$ cat src/rtl/turn_resource_accum_pkg.sv
// Shared game definitions: card mode codes and the draw FSM state encoding.
package turn_resource_accum_pkg;

   localparam logic [2:0] MODE_NONE      = 3'd0;
   localparam logic [2:0] MODE_START     = 3'd1;
   localparam logic [2:0] MODE_ACTION    = 3'd2;
   localparam logic [2:0] MODE_ACTIONEND = 3'd3;
   localparam logic [2:0] MODE_BUY       = 3'd4;
   localparam logic [2:0] MODE_DRAW      = 3'd5;
   localparam logic [2:0] MODE_ENDGAME   = 3'd6;
   localparam logic [2:0] MODE_RSVD      = 3'd7;

   typedef enum logic {
      ST_IDLE = 1'b0,
      ST_DRAW = 1'b1
   } state_t;

endpackage

$ cat src/rtl/turn_resource_accum_sat_addsub.sv
// Saturating add/subtract, signed or unsigned, of two equal-width operands.
module sat_addsub #(
   parameter int W      = 4,
   parameter bit SIGNED = 1'b0
) (
   input  logic [W-1:0] a,
   input  logic [W-1:0] b,
   input  logic         sub,
   output logic [W-1:0] y
);

   logic [W:0] ext_a;
   logic [W:0] ext_b;
   logic [W:0] s;

   always_comb begin
      ext_a = SIGNED ? {a[W-1], a} : {1'b0, a};
      ext_b = SIGNED ? {b[W-1], b} : {1'b0, b};
      s     = sub ? (ext_a - ext_b) : (ext_a + ext_b);
      y     = s[W-1:0];
      if (SIGNED) begin
         // sign bits disagree only on overflow; s[W] holds the true sign
         if (s[W] != s[W-1])
            y = s[W] ? {1'b1, {(W-1){1'b0}}} : {1'b0, {(W-1){1'b1}}};
      end else if (s[W]) begin
         y = sub ? '0 : '1;
      end
   end

endmodule

$ cat src/rtl/turn_resource_accum.sv
// Per-turn resource bookkeeping: applies card stats, sequences pending draws,
// and keeps per-player VP totals.
//   state | meaning
//   IDLE  | ready for a card
//   DRAW  | requesting cards until pending draws reach zero
module turn_resource_accum
   import turn_resource_accum_pkg::*;
#(
   parameter  int CNT_W    = 3,
   parameter  int GOLD_W   = 5,
   parameter  int COST_W   = 4,
   parameter  int VP_W     = 4,
   parameter  int NPLAYERS = 4,
   localparam int PW       = (NPLAYERS > 1) ? $clog2(NPLAYERS) : 1,
   localparam int VPT      = VP_W + 3
) (
   input  logic                    clk,
   input  logic                    rst_n,
   input  logic [2:0]              mode,
   input  logic                    card_valid,
   output logic                    card_ready,
   input  logic [CNT_W-1:0]        ibuy,
   input  logic [CNT_W-1:0]        iaction,
   input  logic [CNT_W-1:0]        idraw,
   input  logic [GOLD_W-1:0]       igold,
   input  logic [COST_W-1:0]       icost,
   input  logic [VP_W-1:0]         ivp,
   input  logic [PW-1:0]           player,
   output logic                    draw_req,
   input  logic                    draw_ack,
   output logic [CNT_W-1:0]        buys,
   output logic [CNT_W-1:0]        actions,
   output logic [GOLD_W-1:0]       gold,
   output logic [NPLAYERS*VPT-1:0] vp_bus,
   output logic                    ok,
   output logic                    rej
);

   state_t                  state_q, state_n;
   logic [CNT_W-1:0]        actions_q, actions_n, buys_q, buys_n, pending_q, pending_n;
   logic [GOLD_W-1:0]       gold_q, gold_n;
   logic [VPT-1:0]          vp_q [NPLAYERS];
   logic [VPT-1:0]          vp_n [NPLAYERS];
   logic                    ok_n, rej_n;

   logic [CNT_W-1:0]        act_dec, act_sum, buy_sum, buy_dec, pend_sum, pend_dec;
   logic [GOLD_W-1:0]       gold_sum, gold_diff, cost_ext;
   logic [GOLD_W+COST_W-1:0] cost_wide, gold_wide;
   logic [VPT-1:0]          vp_sel, vp_sum, ivp_ext;
   logic                    gold_ge, player_ok, accept;

   assign cost_wide = {{GOLD_W{1'b0}}, icost};
   assign gold_wide = {{COST_W{1'b0}}, gold_q};
   assign cost_ext  = cost_wide[GOLD_W-1:0];
   assign gold_ge   = gold_wide >= cost_wide;
   assign ivp_ext   = {{3{ivp[VP_W-1]}}, ivp};
   assign player_ok = 32'(player) < NPLAYERS;

   sat_addsub #(.W(CNT_W))  u_act_dec  (.a(actions_q), .b(CNT_W'(1)), .sub(1'b1), .y(act_dec));
   sat_addsub #(.W(CNT_W))  u_act_add  (.a(act_dec),   .b(iaction),   .sub(1'b0), .y(act_sum));
   sat_addsub #(.W(CNT_W))  u_buy_add  (.a(buys_q),    .b(ibuy),      .sub(1'b0), .y(buy_sum));
   sat_addsub #(.W(CNT_W))  u_buy_dec  (.a(buys_q),    .b(CNT_W'(1)), .sub(1'b1), .y(buy_dec));
   sat_addsub #(.W(CNT_W))  u_pend_add (.a(pending_q), .b(idraw),     .sub(1'b0), .y(pend_sum));
   sat_addsub #(.W(CNT_W))  u_pend_dec (.a(pending_q), .b(CNT_W'(1)), .sub(1'b1), .y(pend_dec));
   sat_addsub #(.W(GOLD_W)) u_gold_add (.a(gold_q),    .b(igold),     .sub(1'b0), .y(gold_sum));
   sat_addsub #(.W(GOLD_W)) u_gold_sub (.a(gold_q),    .b(cost_ext),  .sub(1'b1), .y(gold_diff));
   sat_addsub #(.W(VPT), .SIGNED(1'b1)) u_vp_add (.a(vp_sel), .b(ivp_ext), .sub(1'b0), .y(vp_sum));

   assign accept = card_valid && (state_q == ST_IDLE);

   always_comb begin
      state_n   = state_q;
      actions_n = actions_q;
      buys_n    = buys_q;
      gold_n    = gold_q;
      pending_n = pending_q;
      vp_n      = vp_q;
      ok_n      = 1'b0;
      rej_n     = 1'b0;
      vp_sel    = '0;
      for (int i = 0; i < NPLAYERS; i++)
         if (PW'(i) == player) vp_sel = vp_q[i];

      if (accept) begin
         ok_n = 1'b1;
         case (mode)
            MODE_START: begin
               actions_n = CNT_W'(1);
               buys_n    = CNT_W'(1);
               gold_n    = '0;
               pending_n = '0;
            end
            MODE_ACTION: begin
               if (actions_q == '0) begin
                  ok_n  = 1'b0;
                  rej_n = 1'b1;
               end else begin
                  actions_n = act_sum;
                  buys_n    = buy_sum;
                  gold_n    = gold_sum;
                  pending_n = pend_sum;
               end
            end
            MODE_ACTIONEND: gold_n = gold_sum;
            MODE_BUY: begin
               if ((buys_q != '0) && gold_ge) begin
                  gold_n = gold_diff;
                  buys_n = buy_dec;
               end else begin
                  ok_n  = 1'b0;
                  rej_n = 1'b1;
               end
            end
            MODE_DRAW: pending_n = pend_sum;
            MODE_ENDGAME: begin
               if (player_ok) begin
                  for (int i = 0; i < NPLAYERS; i++)
                     if (PW'(i) == player) vp_n[i] = vp_sum;
               end else begin
                  ok_n  = 1'b0;
                  rej_n = 1'b1;
               end
            end
            default: begin
               ok_n  = 1'b0;
               rej_n = 1'b1;
            end
         endcase
         if (ok_n && (pending_n != '0)) state_n = ST_DRAW;
      end else if ((state_q == ST_DRAW) && draw_ack) begin
         pending_n = pend_dec;
         if (pend_dec == '0) state_n = ST_IDLE;
      end
   end

   always_ff @(posedge clk or negedge rst_n) begin
      if (!rst_n) begin
         state_q   <= ST_IDLE;
         actions_q <= '0;
         buys_q    <= '0;
         gold_q    <= '0;
         pending_q <= '0;
         ok        <= 1'b0;
         rej       <= 1'b0;
         for (int i = 0; i < NPLAYERS; i++) vp_q[i] <= '0;
      end else begin
         state_q   <= state_n;
         actions_q <= actions_n;
         buys_q    <= buys_n;
         gold_q    <= gold_n;
         pending_q <= pending_n;
         ok        <= ok_n;
         rej       <= rej_n;
         vp_q      <= vp_n;
      end
   end

   always_comb begin
      vp_bus = '0;
      for (int i = 0; i < NPLAYERS; i++) vp_bus[i*VPT +: VPT] = vp_q[i];
   end

   assign card_ready = (state_q == ST_IDLE);
   assign draw_req   = (state_q == ST_DRAW);
   assign actions    = actions_q;
   assign buys       = buys_q;
   assign gold       = gold_q;

endmodule

$ cat config.mk
export PLATFORM = ihp-sg13g2
export DESIGN_NAME = turn_resource_accum
export DESIGN_NICKNAME = d
export VERILOG_FILES = /design/src/rtl/turn_resource_accum_pkg.sv /design/src/rtl/turn_resource_accum_sat_addsub.sv /design/src/rtl/turn_resource_accum.sv
export SDC_FILE = /design/constraint.sdc
export NUM_CORES = 1
export LEC_CHECK = 0
export BUFFER_PORTS_ARGS = -buffer_cell sg13g2_buf_2
export CAP_MARGIN = 20
export CORE_MARGIN = 22
export CORE_UTILIZATION = 48
export CTS_CLUSTER_DIAMETER = 80
export DETAILED_ROUTE_END_ITERATION = 10
export PLACE_DENSITY = 0.7
export SLEW_MARGIN = 10
export SYNTH_ARGS = -nofsm -noshare
export SYNTH_HDL_FRONTEND = slang
export SYNTH_SLANG_ARGS = --single-unit
$ cat constraint.sdc
create_clock -name clk -period 2.9 [get_ports clk]
set_clock_uncertainty 0.05 [all_clocks]
set_input_delay 0 -clock clk [delete_from_list [all_inputs] [get_ports clk]]
set_output_delay 0 -clock clk [all_outputs]
set_load 0.01 [all_outputs]
Word level (Yosys, flattened, before mapping)
Index checks and enable logic that the tools add are counted.
{"block": "classes", "n_bitwise": 1, "n_mux": 40, "add_sub_neg": 9, "n_lt_le_gt_ge": 1, "n_reduce_logical": 23, "eq_ne": 13}
{"operator": "$mux 7", "count": 6}
{"operator": "$mux 3", "count": 13}
{"operator": "$mux 5", "count": 4}
{"operator": "$pmux 5 s4", "count": 1}
{"operator": "$pmux 3 s3", "count": 2}
{"operator": "$reduce_and 3->1", "count": 6}
{"operator": "$add 3x3->4", "count": 3}
{"operator": "$sub 3x1->4 const B", "count": 3}
{"operator": "$mux 1", "count": 11}
{"operator": "$eq 3x3->1 const B", "count": 3}
{"operator": "$reduce_bool 3->1", "count": 3}
{"operator": "$add 7x4->8", "count": 1}
{"operator": "$reduce_and 4->1", "count": 2}
{"operator": "$add 5x5->6", "count": 1}
{"operator": "$eq 3x2->1 const B", "count": 2}
{"operator": "$logic_not 3->1", "count": 2}
{"operator": "$pmux 1 s3", "count": 2}
{"operator": "$pmux 3 s2", "count": 1}
{"operator": "$reduce_bool 2->1", "count": 3}
{"operator": "$sub 5x4->6", "count": 1}
{"operator": "$ge 5x4->1", "count": 1}
{"operator": "$eq 2x2->1 const A", "count": 2}
{"operator": "$logic_and 1x1->1", "count": 4}
{"operator": "$ne 2x2->1 const B", "count": 2}
{"operator": "other kinds (8)", "count": 8}
{"block": "word_totals", "reg_bits": 45, "inputBits": 31, "wordCells": 98, "output_inout_bits": 43}

Depth between registers and ports, before layout
Gate-level depths: netlist of the first run.
{"block": "depth", "ltp_word": 9, "depth_mapped": 10, "depth_no_buf": 8}

Modules after synthesis
Synthesis of the first run repeated with hierarchy kept, for this count alone.
{"block": "unflattened", "cells_unflattened": 791, "area_unflattened_um2": 10184.6}
{"mod": "turn_resource_accum", "instances": 1, "area_per_inst_um2": 4352.3, "cells_each": 211, "seq_area_each_um2": 2204.5}
{"mod": "sat_addsub at u_gold_add ...", "instances": 2, "area_per_inst_um2": 1150.0, "cells_each": 116, "seq_area_each_um2": 0.0}
{"mod": "sat_addsub at u_act_add ...", "instances": 6, "area_per_inst_um2": 377.4, "cells_each": 38, "seq_area_each_um2": 0.0}
{"mod": "sat_addsub at u_vp_add", "instances": 1, "area_per_inst_um2": 1268.1, "cells_each": 120, "seq_area_each_um2": 0.0}

Worst setup path before layout of the first run
No wires, ideal clock.
{"block": "synth_timing", "path_kind": "register -> register", "start": "register vp_q, in the netlist vp_bus[21]", "end": "register vp_q, in the netlist vp_bus[26]", "path_stages_with_launch": 10, "setup_slack_ps": 1421, "n_path_buf": 1, "period_less_slack_ps": 1479, "t_required_ps": 2728, "setup_ps": 122, "arrival_time_ps": 1307, "cell_sequence": "dfrbpq_1 -> mux4_1 -> a21o_1 -> a221oi_1 -> buf_4 -> o21ai_1 -> o21ai_1 -> nand2_1 -> a21o_2 -> mux2_1"}
{"block": "synth_between", "elab_chain_len": 4, "elab_cells_between_ends": 5, "cone_classes": "1 x add/sub; 1 x eq/ne; 3 x mux"}
{"element": "start, declared", "line_no": "turn_resource_accum.sv:42", "text": "logic [VPT-1:0] vp_q [NPLAYERS];"}
{"element": "start signal, assigned", "line_no": "turn_resource_accum.sv:154", "text": "vp_q <= vp_n;"}
{"element": "$mux 7 *", "line_no": "turn_resource_accum.sv:82", "text": "if (PW'(i) == player) vp_sel = vp_q[i];"}
{"element": "$add 7x4->8 *", "line_no": "turn_resource_accum_sat_addsub.sv:19", "text": "s = sub ? (ext_a - ext_b) : (ext_a + ext_b);"}
{"element": "$mux 7 / $ne 1x1->1 (equally long branches)", "line_no": "turn_resource_accum_sat_addsub.sv:24, turn_resource_accum_sat_addsub.sv:23"}
{"element": "$mux 7 *", "line_no": "turn_resource_accum_sat_addsub.sv:23", "text": "if (s[W] != s[W-1])"}
Mark *: on every way between the ends. The rest lies on a longest branch, timed or not.
A chain may end at the register's enable or synchronous reset.

Final worst setup path of the first run
{"block": "layout_timing", "start": "register vp_q, in the netlist vp_bus[21]", "end": "register vp_q, in the netlist vp_bus[11]"}
The elaborated chain is that of the path after synthesis.

==> results of run 1 <==
==> path summary, 6_finish.rpt <==
path	startpoint	end	slack (ns)
max	vp_bus[21]	vp_bus[11]	1.14
min	mode[0]	ok	0.04
max reg2reg	vp_bus[21]	vp_bus[11]	1.14
min reg2reg	vp_bus[18]	vp_bus[18]	0.26
max in group asynchronous	rst_n	vp_bus[21]	1.61
min in group asynchronous	rst_n	vp_bus[20]	0.27
==> where the power goes <==
group          switching [mW]  internal [mW]
Sequential              0.176           1.18
Combinational           0.568          0.494
Clock                   0.132          0.117
==> final cells by class <==
type,instances,area [um^2]
multi-input combinational,319,3400
clock inverter,3,16.3
inverter,18,98.0
clock buffer,9,131
fill,710,5400
timing repair buffer,97,909
sequential,45,2200
==> placed cells by master (no fill, tap or decap), types with 16 or more instances in the layout <==
| master | instances |
|---|---|
| sg13g2_a21oi_1 | 29 |
| sg13g2_buf_1 | 16 |
| sg13g2_buf_2 | 73 |
| sg13g2_dfrbpq_1 | 45 |
| sg13g2_inv_1 | 21 |
| sg13g2_mux2_1 | 29 |
| sg13g2_nand2_1 | 44 |
| sg13g2_nand2b_1 | 19 |
| sg13g2_nor2_1 | 45 |
| sg13g2_o21ai_1 | 49 |
==> logic make-up (layout without fill, tap and decap cells) <==
| family | count (synthesis) | count (layout) | synth area share [%] |
|---|---|---|---|
| AO/OA/AOI/OAI | 102 | 102 | 16.8 |
| XOR/XNOR | 14 | 14 | 3.42 |
| buffers and inverters | 40 | 127 | 5.65 |
| flip-flops | 45 | 45 | 37.1 |
| multiplexers | 36 | 36 | 13.4 |
| AND/OR/NAND/NOR | 167 | 167 | 23.6 |
==> registers in the layout, indices dropped and copies added (netlist names) <==
register / cells
vp_bus: 28
gold: 5
actions: 3
buys: 3
pending_q: 3
draw_req: 1
ok: 1
rej: 1
==> through the flow <==
step	power (mW)	utilization (%)	cells	setup WS, ns	instance area, um^2
3_3_place_gp	2.39	53.3	471	1.19	6480
5_1_grt	2.84	55.6	491	0.998	6760
4_1_cts	2.68	55.6	491	1.13	6760
3_5_place_dp	2.42	53.3	471	1.11	6480
2_1_floorplan	2.04	-	404	1.42	5940
6_report	2.66	55.6	491	1.14	6760
==> metal layers <==
metal   routed length (um)  vias up  track usage [%]
Metal1                   -     1618                -
Metal5                   0        -                0
Metal2                6990     1363             18.1
Metal4                 284        0           0.0768
Metal3                5360       66             11.2
==> what timing repair did <==
action                                 4_1_cts  5_1_grt
hold buffers                                 8        0
setup buffers                                0        0
endpoints found under the hold margin        9        0
==> worst max-delay path, cell delays in order, from the launching register on <==
cell             delay (ns)
sg13g2_dfrbpq_1        0.20
sg13g2_mux4_1          0.24
sg13g2_a21o_1          0.15
sg13g2_a221oi_1        0.30
sg13g2_o21ai_1         0.19
sg13g2_xnor2_1         0.12
sg13g2_mux2_1          0.13
sg13g2_o21ai_1         0.12
sg13g2_o21ai_1         0.12
==> parameters.txt, run 1 <==
Parameter                              Value

STA
  Final setup violating endpoints ... 0
  F_max ... 0.568 GHz
  Worst slew pin tran ... 0.502 ns
  Number of max-fanout violations in the final report ... 0
  Slew Viols, Final ... 0
  Shortest clock period the worst path allows after layout ... 1.76 ns
  Final Hold Fails ... 0
  Final period util ... 60.7%
  Setup repair after global routing missed its margin ... false
  Worst Hold Margin ... 0.0382 ns
  Post-route setup TNS ... 0 ns
  Slew margin rel. ... 80.0%

Synth
  Mapped cell area ... 5940 um^2
  Most frequent cell after synthesis ... sg13g2_o21ai_1
  Mean instance size in the synthesized netlist ... 14.7 um^2
  Dominant cells by area after synthesis ... sg13g2_dfrbpq_1 (37%), sg13g2_mux2_1 (8.9%), sg13g2_o21ai_1 (7.5%), sg13g2_nor2_1 (5.5%), sg13g2_nand2_1 (5.4%)
  Most used DFF post-synth ... sg13g2_dfrbpq_1
  Library cell with the largest summed area after synthesis ... sg13g2_dfrbpq_1
  Cell count after synthesis ... 404
  Top cells by count, synth ... sg13g2_o21ai_1 (49), sg13g2_dfrbpq_1 (45), sg13g2_nor2_1 (45), sg13g2_nand2_1 (44)
  Sequential cell area fraction in the yosys report ... 37.1%
  Library cells used by synthesis ... 34
  Portion of synthesized cell area occupied by the leading cell type ... 37.1%
  Net count after synthesis ... 435
  Yosys warning count ... 1
  Synth Register Bits ... 45

Final layout
  Share of cells above drive strength 1 ... 17.7%
  Antenna fix cells ... 0
  Layout Area Growth over Synthesis ... 13.8%
  Final Net Count ... 521

Hold path
  WHS Path Cells ... 3
  Hold Path Class ... primary input to flip-flop

Detailed routing
  DR pass1 iterations ... 4
  Via count of the routed design ... 3047
  Via-per-instance ratio ... 6.21
  Number of antenna-violating nets in the routed design ... 0
  Drt total wl ... 12600 um
  WL per Instance ... 25.7 um
  DRC violations left ... 0
  Number of DRC violations after detailed-routing iteration 0 ... 185

Setup path
  Endpoint required time on the critical path ... 2.94 ns
  Crit path kind ... flip-flop to flip-flop
  Worst-case reg-to-reg path depth ... 8
  Kind of start point of the critical path ... flip-flop
  Worst setup EP type ... flip-flop
  Largest fanout on the critical path ... 5
  Arrival time at the worst endpoint ... 1.80 ns

Global route
  Number of global-route vias before repair ... 3110
  Maximum number of pins on one net before global-route repair ... 9
  Overflow left after global routing ... 0
  GRT Overall Usage ... 7.15%
  Number of antenna violations at the first check in global routing ... 0
  Global-route wire length before repair ... 19700 um

Clocking
  CTS tree ... built
  H-tree levels ... 3
  Number of buffers created by CTS ... 9
  Buffer cell driving the clock tree root ... sg13g2_buf_4
  Clock input transition at the sequential cells of the worst setup and hold paths ... 0.04 ns
  Post-CTS Resized ... 0
  CTS max path bufs ... 2
  # clock sinks ... 45
  Later-pin clock latency in the skew report ... 0.24 ns

Place
  Buffers added on ports ... 73
  Routability congestion estimate ... 0.516
  Detailed placement HPWL ... 10200 um

Floorplan
  Floorplan core area ... 12200 um^2
  Tap Cells ... 0
  Die extent in x ... 155 um
  Area enclosed by the die boundary ... 24100 um^2
  Number of primary I/O pins ... 74
  Number of rows created at floorplan ... 29
  Y dimension of the die ... 155 um
  Starting density of the core ... 48.8%

Power and ir drop
  Power Dens Cells ... 394 nW/um^2
  Maximum vdd ir drop ... 5.28 mV
  Cell leakage power ... 367 nW

Status
  Run status ... complete, no violations

Job
  Max capacitance violation total ... 0
No activity file was read; power rests on OpenSTA's default activity.
==> run 2, diff against run 1 <==
--- a/config.mk
+++ b/config.mk
@@ -11,7 +11,7 @@
 export CORE_UTILIZATION = 48
 export CTS_CLUSTER_DIAMETER = 80
 export DETAILED_ROUTE_END_ITERATION = 10
-export PLACE_DENSITY = 0.7
+export PLACE_DENSITY = 0.73
 export SLEW_MARGIN = 10
 export SYNTH_ARGS = -nofsm -noshare
 export SYNTH_HDL_FRONTEND = slang
==> constraint.sdc (replaced) <==
create_clock -name clk -period 1.49 [get_ports clk]
set_clock_uncertainty 0.05 [all_clocks]
set_input_delay 0 -clock clk [delete_from_list [all_inputs] [get_ports clk]]
set_output_delay 0 -clock clk [all_outputs]
set_load 0.01 [all_outputs]
==> parameters.txt, run 2 (synthesis gave the netlist of run 1 again) <==
Parameter                              Value

STA
  Final period util ... 106%
  Final Hold Fails ... 0
  F_max ... 0.632 GHz
  Number of max-fanout violations in the final report ... 0
  Slew margin rel. ... 89.0%
  Worst slew pin tran ... 0.275 ns
  Setup repair after global routing missed its margin ... true
  Slew Viols, Final ... 0
  Shortest clock period the worst path allows after layout ... 1.58 ns
  Post-route setup slack ... -0.0928 ns
  Final setup violating endpoints ... 20

Final layout
  Layout Area Growth over Synthesis ... 19.9%
  Leading cell types in the layout, fill and taps excluded ... sg13g2_buf_2 (77), sg13g2_buf_1 (56), sg13g2_o21ai_1 (49), sg13g2_dfrbpq_1 (44)
  Most common cell after layout, fill and taps aside ... sg13g2_buf_2
  Final standard cell utilization of the core ... 58.6%
  Flip-flop count of the largest register, all copies and words added ... 28
  Final Net Count ... 566
  Share of cells above drive strength 1 ... 18.3%
  Antenna fix cells ... 0

Clocking
  CTS max path bufs ... 2
  H-tree levels ... 3
  Clock input transition at the sequential cells of the worst setup and hold paths ... 0.05 ns
  # clock sinks ... 45
  Buffer cell driving the clock tree root ... sg13g2_buf_4
  Later-pin clock latency in the skew report ... 0.24 ns
  CTS tree ... built
  Number of buffers created by CTS ... 9

Detailed routing
  DR pass1 iterations ... 4
  DRC violations left ... 0
  Via-per-instance ratio ... 6.04
  Number of DRC violations after detailed-routing iteration 0 ... 183
  WL per Instance ... 24.4 um
  Number of antenna-violating nets in the routed design ... 0
  Drt total wl ... 13100 um
  Via count of the routed design ... 3235

Global route
  Maximum number of pins on one net before global-route repair ... 9
  Metal2 Resource Use GR ... 18.7%
  Number of antenna violations at the first check in global routing ... 0
  Overflow left after global routing ... 0
  Peak-usage layer in the global routing report ... Metal2
  Metal4 track demand over resource ... 0%
  Number of global-route vias before repair ... 3200
  GRT Overall Usage ... 7.35%
  Global-route wire length before repair ... 20400 um
  GR Metal3 Demand/Resource ... 11.6%

Floorplan
  Die extent in x ... 155 um
  Tap Cells ... 0
  Number of rows created at floorplan ... 29
  Area enclosed by the die boundary ... 24100 um^2
  Y dimension of the die ... 155 um
  Starting density of the core ... 48.8%
  Floorplan core area ... 12200 um^2
  Number of primary I/O pins ... 74

Status
  Failing checks ... negative setup slack
  Run status ... finished with violations

Setup path
  Kind of start point of the critical path ... flip-flop
  Largest fanout on the critical path ... 4
  Arrival time at the worst endpoint ... 1.65 ns
  Worst setup EP type ... flip-flop
  Endpoint required time on the critical path ... 1.56 ns
  Cells along the critical path ... mux4_1 > a21o_1 > buf_1 > buf_1 > a21o_1 > nor2_1 > nor3_1 > o21ai_1 > nand3_1 > mux2_1
  Crit path kind ... flip-flop to flip-flop
  Worst-case reg-to-reg path depth ... 10
  Largest stage delay on the critical path ... 0.22 ns
  CP max stage cell ... sg13g2_mux4_1

Power and ir drop
  Maximum vdd ir drop ... 7.10 mV
  Power Dens Cells ... 755 nW/um^2
  Cell leakage power ... 352 nW
  Overall power consumption ... 5.38 mW

Place
  Buffers added on ports ... 73
  Routability congestion estimate ... 0.518
  Detailed placement HPWL ... 10600 um

Hold path
  WHS Path Cells ... 3
  Hold Path Class ... primary input to flip-flop

Job
  Max capacitance violation total ... 0
run 2: cell types whose count changed in the layout (fill, tap and decap cells not counted), moves of 2 or more:
cell	delta
sg13g2_buf_1	+40
sg13g2_a21oi_2	+2
sg13g2_nor2_1	-2
sg13g2_buf_2	+4
sg13g2_nor2_2	+2
sg13g2_a21oi_1	-2
run 2: final cells by class:
type / count / area, um^2
clock buffers: 9 / 131
clock inverters: 3 / 16.3
fillers: 688 / 5030
inverters: 18 / 98.0
multi-input cells: 319 / 3420
flip-flops and latches: 45 / 2210
repair buffers: 142 / 1250
run 2: path summary, 6_finish.rpt:
path                       startpoint          to  slack (ns)
setup / recovery           vp_bus[14]   vp_bus[9]       -0.09
max in group asynchronous       rst_n   vp_bus[0]        0.53
hold reg to reg            vp_bus[25]  vp_bus[25]        0.25
min in group asynchronous       rst_n     buys[0]        0.32
setup reg to reg           vp_bus[14]   vp_bus[9]       -0.09
hold / removal             card_valid          ok       0.006
run 2: critical path, delay by kind of cell, from the launching register on:
family,cells,cell delay (ns)
compound gates,3,0.36
buf+inv,2,0.13
mux,2,0.37
simple gates,3,0.37
flops,1,0.18
run 2: power by group:
| group | total, mW | internal, mW | switching (mW) |
|---|---|---|---|
| sequential | 2.54 | 2.29 | 0.249 |
| combinational | 2.32 | 1.08 | 1.24 |
| clock | 0.513 | 0.228 | 0.285 |
run 2: layer usage:
layer   share of wire (%)  wire length [um]
Metal2                 54              7000
Metal3                 43              5630
Metal4                3.4               441
Metal5                  0                 0
run 2: what timing repair did:
item / CTS / global route
resized for setup: 2 / 5
hold buffers: 8 / 0
endpoints found under the setup margin: 19 / 34
pin swaps: 4 / 3
setup buffers: 1 / 4
hold endpoints to repair: 12 / 0
run 2: per-stage QoR:
stage,setup slack (ns),hold WS [ns],setup TNS [ns],instance area (um^2),cells
floorplan,0.0108,0.0470,0,5940,404
global placement,-0.0164,0.185,-0.117,6780,511
detailed placement,-0.0530,0.190,-0.481,6780,511
CTS,-0.0527,0.00843,-0.445,7070,532
global route,-0.179,0.00109,-3.02,7120,536
finish,-0.0928,0.00636,-1.13,7120,536
==> run 3, diff against run 2 <==
--- a/config.mk
+++ b/config.mk
@@ -12,6 +12,7 @@
 export CTS_CLUSTER_DIAMETER = 80
 export DETAILED_ROUTE_END_ITERATION = 10
 export PLACE_DENSITY = 0.73
+export SETUP_SLACK_MARGIN = 0.3
 export SLEW_MARGIN = 10
 export SYNTH_ARGS = -nofsm -noshare
 export SYNTH_HDL_FRONTEND = slang
==> parameters.txt, run 3 (synthesis gave the netlist of run 1 again) <==
Parameter                              Value

Status
  Run status ... finished with violations
  Failing checks ... negative setup slack

STA
  Number of max-fanout violations in the final report ... 0
  Post-route setup slack ... -0.0823 ns
  Setup repair after global routing missed its margin ... true
  Final Hold Fails ... 0
  Slew margin rel. ... 86.2%
  F_max ... 0.636 GHz
  Final period util ... 106%
  Worst slew pin tran ... 0.345 ns
  Shortest clock period the worst path allows after layout ... 1.57 ns
  Final setup violating endpoints ... 12
  Slew Viols, Final ... 0

Floorplan
  Number of primary I/O pins ... 74
  Tap Cells ... 0
  Area enclosed by the die boundary ... 24100 um^2
  Floorplan core area ... 12200 um^2
  Die extent in x ... 155 um
  Starting density of the core ... 48.8%
  Number of rows created at floorplan ... 29
  Y dimension of the die ... 155 um

Detailed routing
  Via-per-instance ratio ... 6.00
  Drt total wl ... 13900 um
  Number of antenna-violating nets in the routed design ... 0
  WL per Instance ... 24.8 um
  WL Metal4 ... 521 um
  Via count of the routed design ... 3355
  DRC violations left ... 0
  Metal3 Routed Length ... 5310 um
  DR pass1 iterations ... 4
  Sum of routed wire segments on Metal2 ... 8030 um
  Number of DRC violations after detailed-routing iteration 0 ... 248

Global route
  Maximum number of pins on one net before global-route repair ... 9
  Number of antenna violations at the first check in global routing ... 0
  GRT Overall Usage ... 7.62%
  Global-route wire length before repair ... 21200 um
  Number of global-route vias before repair ... 3253
  Overflow left after global routing ... 0

Final layout
  Final Net Count ... 585
  Share of cells above drive strength 1 ... 24.9%
  Area taken by multi-input logic gates ... 3520 um^2
  Antenna fix cells ... 0
  Layout Area Growth over Synthesis ... 26.4%
  Filler cells ... 667
  Combined flip-flop and latch cell area ... 2220 um^2
  Most common cell after layout, fill and taps aside ... sg13g2_buf_2
  Final standard cell utilization of the core ... 61.8%
  Leading cell types in the layout, fill and taps excluded ... sg13g2_buf_2 (81), sg13g2_buf_1 (70), sg13g2_o21ai_1 (49), sg13g2_nand2_1 (40), sg13g2_nor2_1 (37)
  Flip-flop count of the largest register, all copies and words added ... 28

Setup path
  Number of buffers and inverters on the critical path ... 2
  Largest fanout on the critical path ... 4
  Arrival time at the worst endpoint ... 1.63 ns
  Worst-case reg-to-reg path depth ... 10
  Largest stage delay on the critical path ... 0.22 ns
  Worst setup EP type ... flip-flop
  Crit path kind ... flip-flop to flip-flop
  Endpoint of the worst register-to-register path ... vp_bus[5]
  Endpoint required time on the critical path ... 1.55 ns
  Top delay family on crit path ... compound AO/OA/AOI/OAI gates
  Cell type with the highest occurrence count on the critical path ... sg13g2_o21ai_1
  Cells along the critical path ... mux4_1 > a21o_1 > a221oi_1 > buf_2 > o21ai_1 > buf_1 > o21ai_1 > nand2_1 > a21o_2 > mux2_1
  CP max stage cell ... sg13g2_mux4_1
  R2r setup slk ... -0.08 ns
  FF-to-FF Start ... vp_bus[22]
  Kind of start point of the critical path ... flip-flop

Power and ir drop
  Maximum vdd ir drop ... 10.7 mV
  Overall power consumption ... 5.76 mW
  Cell leakage power ... 331 nW
  Power Dens Cells ... 767 nW/um^2

Hold path
  Terminating pin of the worst hold path ... gold[0]
  Hold path startpoint ... igold[0]
  Hold Path Class ... primary input to flip-flop
  WHS Path Cells ... 4

Job
  Max capacitance violation total ... 0

Place
  Buffers added on ports ... 73
  Detailed placement HPWL ... 10700 um
  Routability congestion estimate ... 0.512

Clocking
  CTS max path bufs ... 2
  Clock input transition at the sequential cells of the worst setup and hold paths ... 0.05 ns
  CTS tree ... built
  Number of buffers created by CTS ... 9
  # clock sinks ... 45
  H-tree levels ... 3
  Later-pin clock latency in the skew report ... 0.23 ns
  Buffer cell driving the clock tree root ... sg13g2_buf_4
## run 3: worst max path at each step
| stage | from | slack (ns) | cells after the start | endpoint |
|---|---|---|---|---|
| after floorplan | vp_bus[21] | 0.02 | 9 | vp_bus[26] |
| after global placement | vp_bus[21] | -0.03 | 8 | vp_bus[26] |
| after detailed placement | vp_bus[21] | -0.11 | 8 | vp_bus[11] |
| after CTS | vp_bus[21] | -0.08 | 9 | vp_bus[11] |
| after global routing | vp_bus[21] | -0.21 | 9 | vp_bus[11] |
| final | vp_bus[22] | -0.08 | 10 | vp_bus[5] |
## run 3: final cells by class
type,count,area share [%]
multi-input cells,319,46.9
clock inverters,3,0.218
clock buffers,13,2.13
flip-flops and latches,45,29.6
repair buffers,161,19.8
inverters,18,1.33
## run 3: timing repair
item,CTS,global route
endpoints found under the hold margin,11,0
hold buffers,7,0
pin swaps,19,28
endpoints found under the setup margin,41,41
setup buffers,17,19
gates resized for setup,23,19
## run 3: per-layer routing
metal | share of wire (%) | vias to the layer above | GRT usage (%)
Metal4 | 3.8 | 0 | 0
Metal2 | 58 | 1507 | 21.4
Metal5 | 0 | - | 0
Metal1 | - | 1757 | -
Metal3 | 38 | 91 | 10.5
## run 3: worst min-delay path: stages
cell	delay [ns]
sg13g2_buf_2	0.08
sg13g2_o21ai_1	0.05
sg13g2_a22oi_1	0.06
sg13g2_a22oi_1	0.06
## run 3: report_power, final
group	internal (mW)	total [mW]	switching (mW)
registers	2.31	2.61	0.300
clock network	0.259	0.543	0.284
logic	1.28	2.60	1.32
## run 3: through the flow
step                      setup slack (ns)  instances  TNS [ns]  hold slack (ns)  cell area, um^2
after floorplan                     0.0230        404         0           0.0470             5990
after global placement             -0.0333        500    -0.220            0.167             6730
after detailed placement            -0.107        500     -1.27            0.176             6730
after CTS                          -0.0821        540    -0.510          0.00190             7260
after global routing                -0.205        559     -2.50           0.0102             7510
final                              -0.0823        559    -0.717           0.0205             7510
